--- config.mk ---
export PLATFORM = asap7
export DESIGN_NAME = disp_scan_ctrl_flat
export DESIGN_NICKNAME = d
export VERILOG_FILES = /design/src/rtl/disp_pkg.sv /design/src/rtl/disp_scan_ctrl_if.sv /design/src/rtl/disp_scan_ctrl_scan_tick.sv /design/src/rtl/disp_scan_ctrl.sv /design/src/flat_wrapper.sv
export SDC_FILE = /design/constraint.sdc
export NUM_CORES = 1
export LEC_CHECK = 0
export BUFFER_PORTS_ARGS = -buffer_cell BUFx2_ASAP7_75t_R
export CORE_AREA = 1 1 16 11.8
export CORNER = WC
export DETAILED_ROUTE_END_ITERATION = 7
export DIE_AREA = 0 0 17 12.8
export SLEW_MARGIN = 20
export SYNTH_ARGS = -nofsm -noshare
export SYNTH_HDL_FRONTEND = slang
export SYNTH_SLANG_ARGS = --single-unit
--- constraint.sdc ---
# times in ps, capacitances in fF
create_clock -name CLK -period 430 [get_ports CLK]
set_input_delay 86 -clock CLK [delete_from_list [all_inputs] [get_ports CLK]]
set_output_delay 86 -clock CLK [all_outputs]
set_load 3 [all_outputs]
--- src/rtl/disp_pkg.sv ---
// Shared types and constants for the multiplexed seven-segment scan controller.
package disp_pkg;

  typedef enum logic [1:0] {
    LOAD   = 2'd0,
    CAPT   = 2'd1,
    COMMIT = 2'd2
  } conv_state_t;

  typedef logic [3:0] digit_t;

  localparam digit_t BLANK_CODE = 4'hF;

endpackage

--- src/rtl/disp_scan_ctrl_if.sv ---
// Channel inputs, shared separator link and display drive of the scan controller.
interface disp_scan_ctrl_if #(
  parameter int NUM_CH = 3
);
  logic [6*NUM_CH-1:0] CH_DATA;
  logic                FREEZE;
  logic                BLANK_LEAD;
  logic [5:0]          SEP_DATA;
  logic [3:0]          SEP_TENS;
  logic [3:0]          SEP_ONES;
  logic [2*NUM_CH-1:0] DIGIT_SEL;
  logic [3:0]          DIGIT_BCD;
  logic                DP;

  modport master (
    input  CH_DATA, FREEZE, BLANK_LEAD, SEP_TENS, SEP_ONES,
    output SEP_DATA, DIGIT_SEL, DIGIT_BCD, DP
  );

  modport slave (
    output CH_DATA, FREEZE, BLANK_LEAD, SEP_TENS, SEP_ONES,
    input  SEP_DATA, DIGIT_SEL, DIGIT_BCD, DP
  );
endinterface

--- src/rtl/disp_scan_ctrl_scan_tick.sv ---
// Refresh divider plus digit index counter; adv pulses on the divider terminal count.
module scan_tick #(
  parameter int NUM_DIG  = 6,
  parameter int SCAN_DIV = 50000,
  parameter int IDX_W    = $clog2(NUM_DIG)
) (
  input  logic             CLK,
  input  logic             RST_N,
  output logic [IDX_W-1:0] idx,
  output logic             adv
);
  localparam int CNT_W = $clog2(SCAN_DIV);

  logic [CNT_W-1:0] cnt;

  assign adv = (cnt == CNT_W'(SCAN_DIV - 1));

  always_ff @(posedge CLK or negedge RST_N) begin
    if (!RST_N) begin
      cnt <= '0;
      idx <= '0;
    end else if (adv) begin
      cnt <= '0;
      idx <= (idx == IDX_W'(NUM_DIG - 1)) ? '0 : idx + 1'b1;
    end else begin
      cnt <= cnt + 1'b1;
    end
  end
endmodule

--- src/rtl/disp_scan_ctrl.sv ---
// Shares one tens/ones separator among NUM_CH channels, double-buffers the digits
// and scans the common-anode digit selects.
module disp_scan_ctrl
  import disp_pkg::*;
#(
  parameter int NUM_CH   = 3,
  parameter int SCAN_DIV = 50000
) (
  input  logic             CLK,
  input  logic             RST_N,
  disp_scan_ctrl_if.master bus
);
  localparam int NUM_DIG = 2 * NUM_CH;
  localparam int CH_W    = (NUM_CH > 1) ? $clog2(NUM_CH) : 1;
  localparam int IDX_W   = $clog2(NUM_DIG);

  conv_state_t      state;
  logic [CH_W-1:0]  ch;
  logic [5:0]       sep_q;
  logic [5:0]       ch_value;
  digit_t           shadow [NUM_DIG];
  digit_t           buffer [NUM_DIG];

  logic [IDX_W-1:0]   idx;
  logic               adv;
  logic               adv_q;
  logic [NUM_DIG-1:0] sel_q;
  digit_t             bcd_q;
  logic               dp_q;

  always_comb begin
    ch_value = '0;
    for (int k = 0; k < NUM_CH; k++)
      if (ch == CH_W'(k)) ch_value = bus.CH_DATA[6*k +: 6];
  end

  // Conversion pass: LOAD drives the separator, CAPT latches its result one cycle later
  always_ff @(posedge CLK or negedge RST_N) begin
    if (!RST_N) begin
      state <= LOAD;
      ch    <= '0;
      sep_q <= '0;
      for (int i = 0; i < NUM_DIG; i++) begin
        shadow[i] <= '0;
        buffer[i] <= '0;
      end
    end else begin
      case (state)
        LOAD: begin
          sep_q <= ch_value;
          state <= CAPT;
        end
        CAPT: begin
          for (int k = 0; k < NUM_CH; k++)
            if (ch == CH_W'(k)) begin
              shadow[2*k]   <= bus.SEP_TENS;
              shadow[2*k+1] <= bus.SEP_ONES;
            end
          if (ch == CH_W'(NUM_CH - 1)) begin
            state <= COMMIT;
          end else begin
            ch    <= ch + 1'b1;
            state <= LOAD;
          end
        end
        COMMIT: begin
          if (!bus.FREEZE) buffer <= shadow;
          ch    <= '0;
          state <= LOAD;
        end
        default: state <= LOAD;
      endcase
    end
  end

  scan_tick #(
    .NUM_DIG  (NUM_DIG),
    .SCAN_DIV (SCAN_DIV),
    .IDX_W    (IDX_W)
  ) u_tick (
    .CLK   (CLK),
    .RST_N (RST_N),
    .idx   (idx),
    .adv   (adv)
  );

  // Display stage: select/DP move one cycle after the index; BCD re-reads the buffer every cycle
  always_ff @(posedge CLK or negedge RST_N) begin
    if (!RST_N) begin
      adv_q <= 1'b0;
      sel_q <= {{(NUM_DIG-1){1'b1}}, 1'b0};
      bcd_q <= '0;
      dp_q  <= 1'b1;
    end else begin
      adv_q <= adv;
      bcd_q <= buffer[idx];
      if (adv_q) begin
        sel_q <= ~(NUM_DIG'(1) << idx);
        dp_q  <= ~(idx[0] & (idx != IDX_W'(NUM_DIG - 1)));
      end
    end
  end

  assign bus.SEP_DATA  = sep_q;
  assign bus.DIGIT_SEL = sel_q;
  assign bus.DP        = dp_q;
  assign bus.DIGIT_BCD = (bus.BLANK_LEAD && !sel_q[0] && bcd_q == '0) ? BLANK_CODE : bcd_q;
endmodule

--- src/flat_wrapper.sv ---
// flat-port wrapper written by rule: the top's interface ports become plain ports
module disp_scan_ctrl_flat import disp_pkg::*;
#(
  parameter int NUM_CH   = 3,
  parameter int SCAN_DIV = 50000
)
  (CLK, RST_N, bus_CH_DATA, bus_FREEZE, bus_BLANK_LEAD, bus_SEP_TENS, bus_SEP_ONES, bus_SEP_DATA, bus_DIGIT_SEL, bus_DIGIT_BCD, bus_DP);
  disp_scan_ctrl_if #(.NUM_CH(NUM_CH)) bus_i ();
  input  logic CLK;
  input  logic RST_N;
  input wire logic [$bits(bus_i.CH_DATA)-1:0] bus_CH_DATA;
  input wire logic [$bits(bus_i.FREEZE)-1:0] bus_FREEZE;
  input wire logic [$bits(bus_i.BLANK_LEAD)-1:0] bus_BLANK_LEAD;
  input wire logic [$bits(bus_i.SEP_TENS)-1:0] bus_SEP_TENS;
  input wire logic [$bits(bus_i.SEP_ONES)-1:0] bus_SEP_ONES;
  output wire logic [$bits(bus_i.SEP_DATA)-1:0] bus_SEP_DATA;
  output wire logic [$bits(bus_i.DIGIT_SEL)-1:0] bus_DIGIT_SEL;
  output wire logic [$bits(bus_i.DIGIT_BCD)-1:0] bus_DIGIT_BCD;
  output wire logic [$bits(bus_i.DP)-1:0] bus_DP;
  assign bus_i.CH_DATA = bus_CH_DATA;
  assign bus_i.FREEZE = bus_FREEZE;
  assign bus_i.BLANK_LEAD = bus_BLANK_LEAD;
  assign bus_i.SEP_TENS = bus_SEP_TENS;
  assign bus_i.SEP_ONES = bus_SEP_ONES;
  assign bus_SEP_DATA = bus_i.SEP_DATA;
  assign bus_DIGIT_SEL = bus_i.DIGIT_SEL;
  assign bus_DIGIT_BCD = bus_i.DIGIT_BCD;
  assign bus_DP = bus_i.DP;
  disp_scan_ctrl #(.NUM_CH(NUM_CH), .SCAN_DIV(SCAN_DIV)) u_core (.CLK(CLK), .RST_N(RST_N), .bus(bus_i));
endmodule
==> run metrics, run 1 <==
status finished, violations left; violated checks setup timing; row cnt 39; Area Growth Syn to Fin 18.3%; Slew Limit Headroom between 50% and 60%; Crit-path slowest cell DFFASRHQNx1; fin worst setup slack -3.80 ps; gpl congestion around 0.55; RSZ-0062 raised after global routing true; # Max-Cap Violations 0; largest net degree at the start of global routing 38; # DRC 0; Post-Place Cells roughly 600; Avg Inst Size Synth roughly 0.16 um^2; vias in the first global route approximately 3,800; H-tree depth 3; #FFs+latches synth between 80 and 90; first-pass GRT wire length ~1.8 mm; Worst Setup Start Kind flop; r2r worst-path depth 5; post-route setup TNS -11.4 ps; Setup WS pre-CTS between 20 and 30 ps; width of the die 17 um; Num CTS Buffers 9; Hold Fails Final Rpt 0; Least-Margin Pin Slew approximately 150 ps; Std-Cell Core Area about 160 um^2; WHS 12.4 ps; worst min path class input pin to async pin; die footprint ~220 um^2; f_max between 2000 and 2500 MHz; synth top area cells DFFASRHQNx1 (55%), AND2x2 (5.0%), NAND2x1 (4.8%); Netlist cell types 30; CP Depth 4; clk_skew between 8 and 9 ps; post-route cell area between 70 and 80 um^2; Chip Height between 10 and 15 um; Total Wirelength 1.11 mm; I/O Buffers 46; ant diodes 0; # clock sinks slightly below 90; Slew Viols, Final 0; GRT Total Usage between 6 and 7%; Non-Filler Instances slightly above 600; nets@finish roughly 570; WP data arrival ~350 ps; detailed-route via count ~4,000; DR vias/cell 6.42; worst path cell trace AND4x1 -> NAND3x1 -> NAND2x1 -> BUFx3; DP Wirelength about 810 um; Clock transition at path regs between 30 and 40 ps; clock latency on the worst-skew pair 95 ps; Detailed Route Iter0 Violations 98; Overflow after GRT 0; I/O Pins 47; maximum clock path buffer count 2; Buf/Inv on CP 1; drt first pass iters 4; max incr delay on CP just over 100 ps; Post-Synthesis Cells 395; share of cells above drive strength 1 between 20% and 30%; CTS root buf BUFx4; Worst path top cell family by delay simple AND/OR/NAND/NOR gates; Yosys Warn Count 1; Yosys top cell by area DFFASRHQNx1; CTS tree built; Filler Cell Count between 800 and 900; CP Capture Type output pin; kind of critical path flop to output pin; Worst Path Required around 340 ps; M3 wire length about 500 um; drt wl/cell approximately 1.8 um; min Tclk post-route between 400 and 500 ps; Seq/Total Area, Yosys a little over half; Placed Area between 70 and 80 um^2; Starting Density about two fifths; crit path max fanout 4; synthesized area 61.8 um^2; Leak roughly 700 nW; Cell Pwr Density around 4200 nW/um^2; M4 wire length 88 um; Max VDD drop 1460 uV; final setup vio count 4; M2 wire length ~470 um; Antenna Nets Post-Route 0; period utilisation layout 101%; share of the synthesized area in the top cell type ~55%
==> cell families after synthesis <==
| logic type | Yosys count | share of synthesized area (%) |
|---|---|---|
| xor gates and xnor gates | 8 | 2.10 |
| AOI/OAI and AO/OA | 103 | 18.3 |
| and+or+nand+nor | 130 | 19.2 |
| other | 1 | 0.0708 |
| DFF | 89 | 54.6 |
| buffers and inverters | 64 | 5.71 |
==> state kept, by name, indices dropped and copies added (netlist names) <==
name,flops
u_core.adv_q,1
u_core.bcd_q,4
u_core.buffer,24
u_core.bus.DIGIT_SEL,6
u_core.bus.DP,1
u_core.bus.SEP_DATA,6
u_core.ch,2
u_core.shadow,24
u_core.state,2
u_core.u_tick.cnt,16
u_core.u_tick.idx,3
==> path summary, 6_finish.rpt <==
| kind | startpoint | slack [ps] | end |
|---|---|---|---|
| setup / recovery | u_core.bcd_q[1] | -4 | bus_DIGIT_BCD[1] |
| hold / removal | RST_N | 12 | u_core.shadow[14] |
| setup reg to reg | u_core.u_tick.cnt[2] | 23 | u_core.u_tick.cnt[10] |
| hold reg to reg | u_core.buffer[12] | 82 | u_core.buffer[12] |
| max in group asynchronous | RST_N | 283 | u_core.bus.SEP_DATA[4] |
| min in group CLK | bus_SEP_TENS[3] | 21 | u_core.shadow[23] |
==> worst reg2reg max path, stage by stage, from the launching register on <==
cell and delay, ps:
DFFASRHQNx1 118, OR5x1 77, BUFx2 46, OR4x1 73, OR2x2 47, XNOR2x1 18
==> synthesized netlist by cell type (all sizes together) <==
master / number
AND2: 35
AND3: 7
AND4: 3
AO21: 27
AO221: 6
AO32: 9
AOI21: 22
AOI22: 3
BUF: 24
DFFASRHQN: 89
INV: 40
NAND2: 34
NAND3: 1
NOR2: 19
NOR3: 2
OA21: 19
OA211: 5
OA31: 1
OAI21: 11
OR2: 10
OR3: 5
OR4: 11
OR5: 3
TIEHI: 1
XNOR2: 6
XOR2: 2
==> layer usage <==
metal | up-vias | share of wire (%) | GRT usage, %
M7 | - | 0 | 0
M6 | 0 | 0 | 0
M5 | 0 | 3.2 | 1.76
M4 | 43 | 8.0 | 2.19
M3 | 197 | 46 | 11.5
M2 | 2227 | 43 | 17.0
M1 | 1511 | - | -
==> report_power, final <==
part | leakage, nW | total, mW | internal [mW] | switching (mW)
sequential | 209 | 0.156 | 0.149 | 0.00636
clock | 30.3 | 0.116 | 0.0527 | 0.0634
combinational | 461 | 0.0332 | 0.0156 | 0.0171
==> final cells by class <==
type                       count  area (um^2)  area share (%)
sequential                    89         33.7            46.1
multi-input combinational    241         24.5            33.5
timing repair buffer          67         5.16            7.06
tie                           89         3.89            5.32
tap                           78         2.27            3.11
inverter                      40         1.76            2.41
clock buffer                  13         1.52            2.07
clock inverter                 3        0.277           0.379
==> cells in the final DEF, fill, tap and decap left out, drive strengths merged, types with 10 or more instances in the layout <==
cell	instances
OR4	11
TIEHI	89
NOR2	19
DFFASRHQN	89
OAI21	11
AO21	27
OA21	19
AND2	35
INV	43
NAND2	34
OR2	10
AOI21	22
BUF	80
==> through the flow <==
step / power, mW / util, %
after CTS: 0.308 / 46.4
final: 0.305 / 46.4
after global routing: 0.316 / 46.4
after floorplan: 0.181 / -
after detailed placement: 0.192 / 45.1
after global placement: 0.192 / 45.1
==> repair_timing <==
action	CTS	global route
setup endpoints to repair	4	4
resized for setup	4	0
pin swaps	2	2
hold buffers	0	0
setup buffers	2	1
(Power assumes the default switching activity.)
==> run 2, diff against run 1 <==
CTS_BUF_LIST = BUFx2_ASAP7_75t_R   (was unset)
==> run 2 against run 1 <==
The run still ends with setup timing unresolved. Register-to-register slack got worse by 5 ps. Die area unchanged. Setup slack got worse by 21 ps. Clock skew increased by 5.4 ps. Maximum frequency decreased by 4.7%. Via count increased by 1.1%. Critical path type unchanged. Largest power group unchanged.
==> run metrics, run 2 (synthesis results as in run 1) <==
Leak between 600 and 700 nW; share of cells above drive strength 1 31.2%; die footprint between 200 and 250 um^2; # clock sinks 89; # Max-Cap Violations 0; fin worst setup slack -25.3 ps; Core Util, Final approximately 47%; Hold Fails Final Rpt 0; GRT Total Usage 6.54%; WP data arrival ~370 ps; Non-Filler Instances 630; Chip Height between 10 and 15 um; crit path max fanout 4; Detailed Route Iter0 Violations 88; H-tree depth 3; Clock transition at path regs approximately 64 ps; status finished, violations left; kind of critical path flop to output pin; drt first pass iters 4; Slew Limit Headroom 54.4%; Setup WS pre-CTS 28.9 ps; most frequent cells in the layout DFFASRHQNx1 (89), TIEHIx1 (89), BUFx2 (75), INVx1 (39), AND2x2 (35); DR vias/cell roughly 6.4; Least-Margin Pin Slew 146 ps; Slew Viols, Final 0; post-route setup TNS -84.9 ps; R2R Setup Slk between 15 and 20 ps; width of the die between 15 and 20 um; DP Wirelength around 810 um; nets@finish between 500 and 600; ant diodes 0; Area Growth Syn to Fin 18.5%; violated checks setup timing; CTS root buf BUFx2; CP Capture Type output pin; Max VDD drop between 1000 and 1500 uV; I/O Pins 47; Num CTS Buffers 9; I/O Buffers 46; Antenna Nets Post-Route 0; CTS tree built; largest net degree at the start of global routing 38; final setup vio count 4; # DRC 0; clock latency on the worst-skew pair about 110 ps; Starting Density between 30% and 40%; worst min path class input pin to async pin; min Tclk post-route roughly 460 ps; Std-Cell Core Area roughly 160 um^2; Overflow after GRT 0; detailed-route via count 4,023; vias in the first global route between 3,000 and 4,000; Worst Setup Start Kind flop; PnR Total Power between 0.2 and 0.3 mW; Worst Path Required 344 ps; row cnt 39; Cell Pwr Density between 3000 and 4000 nW/um^2; Total Wirelength ~1.1 mm; gpl congestion roughly 0.55; maximum clock path buffer count 2; drt wl/cell between 1.5 and 2 um; period utilisation layout 106%; clk_skew 13.6 ps; first-pass GRT wire length ~1.8 mm; RSZ-0062 raised after global routing true; Top Registers u_core.buffer: 24 flops, u_core.shadow: 24 flops, u_core.u_tick.cnt: 16 flops; Post-Place Cells around 600; f_max 2200 MHz
## run 2: cell types whose count changed in the layout (fill, tap and decap cells not counted)
cell   delta
INVx2     +3
BUFx8     -3
BUFx4     -9
BUFx2    +19
## run 2: power by group
group,leakage [nW],switching [mW],total (mW),internal [mW]
logic,471,0.0175,0.0344,0.0165
registers,209,0.00633,0.156,0.149
clock network,16.1,0.0641,0.0872,0.0231
total,696,0.0879,0.277,0.189
## run 2: cell type report
type | count | area, um^2
Fill cell | 802 | 84.3
Sequential cell | 89 | 33.7
Multi-Input combinational cell | 241 | 24.5
Timing Repair Buffer | 77 | 5.89
Tie cell | 89 | 3.89
Tap cell | 78 | 2.27
Inverter | 40 | 1.76
Clock buffer | 10 | 0.729
Clock inverter | 6 | 0.452
## run 2: per-stage QoR
stage                     hold slack, ps  instance area, um^2
after floorplan                     43.2                 65.7
after global placement              81.4                 71.1
after detailed placement            82.2                 71.1
after CTS                           15.4                 73.1
after global routing                9.42                 73.2
final                               17.7                 73.2
## run 2: critical path, cell delays in order, from the launching register on
cell and delay [ps]:
DFFASRHQNx1 110, AND4x1 56, NAND3x1 33, NAND2x1 30, BUFx3 35
## run 2: final timing paths
check,endpoint,start,depth (start not counted)
hold / removal,u_core.shadow[14],RST_N,2
setup reg to reg,u_core.u_tick.cnt[10],u_core.u_tick.cnt[2],5
min in group CLK,u_core.shadow[21],bus_SEP_TENS[1],3
hold reg to reg,u_core.buffer[13],u_core.buffer[13],1
setup / recovery,bus_DIGIT_BCD[3],u_core.bcd_q[1],4
max in group asynchronous,u_core.bus.SEP_DATA[3],RST_N,3
## run 2: what timing repair did
action                                  CTS  global route
setup buffers                             2             2
resized for setup                         4             0
pin swaps                                 2             3
cloned                                    0             0
hold buffers                              9             0
endpoints found under the setup margin    4             4
endpoints found under the hold margin    45             0
## run 2: metal layers
layer / vias to the layer above / routed length (um) / track usage (%)
M1: 1531 / - / -
M2: 2260 / 473 / 16.9
M3: 188 / 505 / 11.5
M4: 42 / 93 / 2.57
M5: 2 / 32 / 1.59
M6: 0 / 0 / 0
M7: - / 0 / 0
==> run 3, diff against run 2 <==
PLACE_DENSITY = 0.68   (was unset)
==> run 3 against run 2 <==
The run still ends with setup timing unresolved. Non-clock buffer count fell by 3. Via count fell by 1.9%. Register-to-register slack got worse by 7 ps. Clock power fell by 7.2%. Clock skew fell by 3.2 ps. Sequential share of layout area rose by 0.26 points. Total power fell by 2.5%. Critical path depth did not move. Routed wire length fell by 4.9%. Sequential power barely moved. First-iteration DRC count rose by 42%. Critical endpoint is now bus_DIGIT_BCD[0].
==> run metrics, run 3 (synthesis results as in run 1) <==
f_max around 2300 MHz; Clk pwr share approximately 30%; Area Growth Syn to Fin 17.8%; CTS tree built; crit path max fanout 4; M3 Usage GRT 11.0%; Setup WS pre-CTS 21.8 ps; Total Wirelength 1.05 mm; clk_skew 10.4 ps; Overflow after GRT 0; Max VDD drop 1650 uV; drt first pass iters 3; Cell Pwr Density approximately 3700 nW/um^2; status finished, violations left; first-pass GRT wire length about 1.7 mm; r2r worst-path depth 4; Std-Cell Core Area about 160 um^2; Least-Margin Pin Slew 199 ps; # DRC 0; width of the die between 15 and 20 um; # clock sinks 89; FF-to-FF End u_core.u_tick.cnt[15]; final setup vio count 4; Detailed Route Iter0 Violations roughly 130; worst min path class input pin to async pin; Starting Density 39.2%; detailed-route via count 3,945; global-route track usage on M4 about 2.3%; reg2reg start u_core.u_tick.cnt[3]; I/O Buffers between 40 and 50; WP data arrival 357 ps; GRT Total Usage 6.15%; most frequent cells in the layout DFFASRHQNx1 (89), TIEHIx1 (89), BUFx2 (71), INVx1 (39), AND2x2 (35); Chip Height roughly 13 um; die footprint between 200 and 250 um^2; CTS root buf BUFx2; kind of critical path flop to output pin; Num CTS Buffers 9; power share of the sequential group 57.6%; largest net degree at the start of global routing 50; row cnt 39; CP Capture Type output pin; drt wl/cell between 1.5 and 2 um; internal power ~0.19 mW; clock latency on the worst-skew pair approximately 100 ps; DR vias/cell 6.31; R2R Setup Slk around 11 ps; gpl congestion ~0.58; Hold Fails Final Rpt 0; nets@finish approximately 570; Worst Path Required approximately 340 ps; # Max-Cap Violations 0; share of cells above drive strength 1 a little under a third; grt M2 use ~15%; min Tclk post-route around 440 ps; Non-Filler Instances between 600 and 700; Clock transition at path regs roughly 60 ps; Comb power frac between 10% and 20%; period utilisation layout 103%; Leak ~690 nW; H-tree depth 3; I/O Pins 47; sw frac between 30% and 40%; Worst Setup Start Kind flop; NetSw 0.0834 mW; DP Wirelength 776 um; fin worst setup slack -13.5 ps; maximum clock path buffer count 2; Antenna Nets Post-Route 0; vias in the first global route roughly 3,800; Post-Place Cells between 600 and 700; Most Crowded Layer GR M2; RSZ-0062 raised after global routing true; violated checks setup timing; Top Registers u_core.buffer: 24 flops, u_core.shadow: 24 flops, u_core.u_tick.cnt: 16 flops; ant diodes 0; Slew Viols, Final 0; Slew Limit Headroom 37.9%
-- run 3: through the flow --
step / hold slack, ps / setup TNS [ps] / cell area, um^2 / util, % / power, mW
6_report: 7.72 / -50.8 / 72.8 / 46.2 / 0.270
5_1_grt: 1.76 / -135 / 72.8 / 46.2 / 0.281
4_1_cts: 0.247 / -77.9 / 72.4 / 46.0 / 0.272
3_5_place_dp: 83.1 / 0 / 71.0 / 45.1 / 0.192
3_3_place_gp: 82.5 / 0 / 71.0 / 45.1 / 0.192
2_1_floorplan: 43.2 / 0 / 65.7 / - / 0.181
-- run 3: timing repair --
action                                  in CTS  in global routing
setup buffers                                2                  0
hold buffers                                 2                  6
pin swaps                                    2                  0
hold endpoints to repair                     2                 15
endpoints found under the setup margin       4                  4
gates resized for setup                      4                  0
-- run 3: area by class of cell --
class / count / area [um^2]
Fill cell: 784 / 84.7
Tie cell: 89 / 3.89
Tap cell: 78 / 2.27
Multi-Input combinational cell: 241 / 24.5
Clock buffer: 10 / 0.729
Clock inverter: 4 / 0.277
Inverter: 40 / 1.76
Sequential cell: 89 / 33.7
Timing Repair Buffer: 74 / 5.66
-- run 3: worst max path at each step --
stage / from / to / slack [ps]
6_report: u_core.bcd_q[1] / bus_DIGIT_BCD[0] / -13
5_1_grt: u_core.bcd_q[1] / bus_DIGIT_BCD[0] / -36
4_1_cts: u_core.bcd_q[2] / bus_DIGIT_BCD[2] / -21
2_1_floorplan: u_core.u_tick.cnt[0] / u_core.u_tick.cnt[15] / 3
3_5_place_dp: u_core.u_tick.cnt[3] / u_core.u_tick.cnt[15] / 22
3_3_place_gp: u_core.u_tick.cnt[3] / u_core.u_tick.cnt[10] / 27
-- run 3: power groups by stage --
stage | Sequential (mW) | Combinational (mW) | Clock, mW
2_1_floorplan | 0.159 | 0.0215 | 0
3_3_place_gp | 0.160 | 0.0316 | 0
3_5_place_dp | 0.160 | 0.0319 | 0
4_1_cts | 0.156 | 0.0331 | 0.0833
5_1_grt | 0.156 | 0.0360 | 0.0887
6_report | 0.156 | 0.0338 | 0.0809
-- run 3: critical path: stages (launching register included) --
cell and delay, ps:
DFFASRHQNx1 107, AND4x1 56, NAND3x1 33, NAND2x1 25, BUFx3 34
-- run 3: routing by layer --
metal  vias to the layer above  wire (um)
M5                           0         43
M2                        2209        442
M1                        1523          -
M7                           -          0
M6                           0          0
M4                          44         84
M3                         169        482
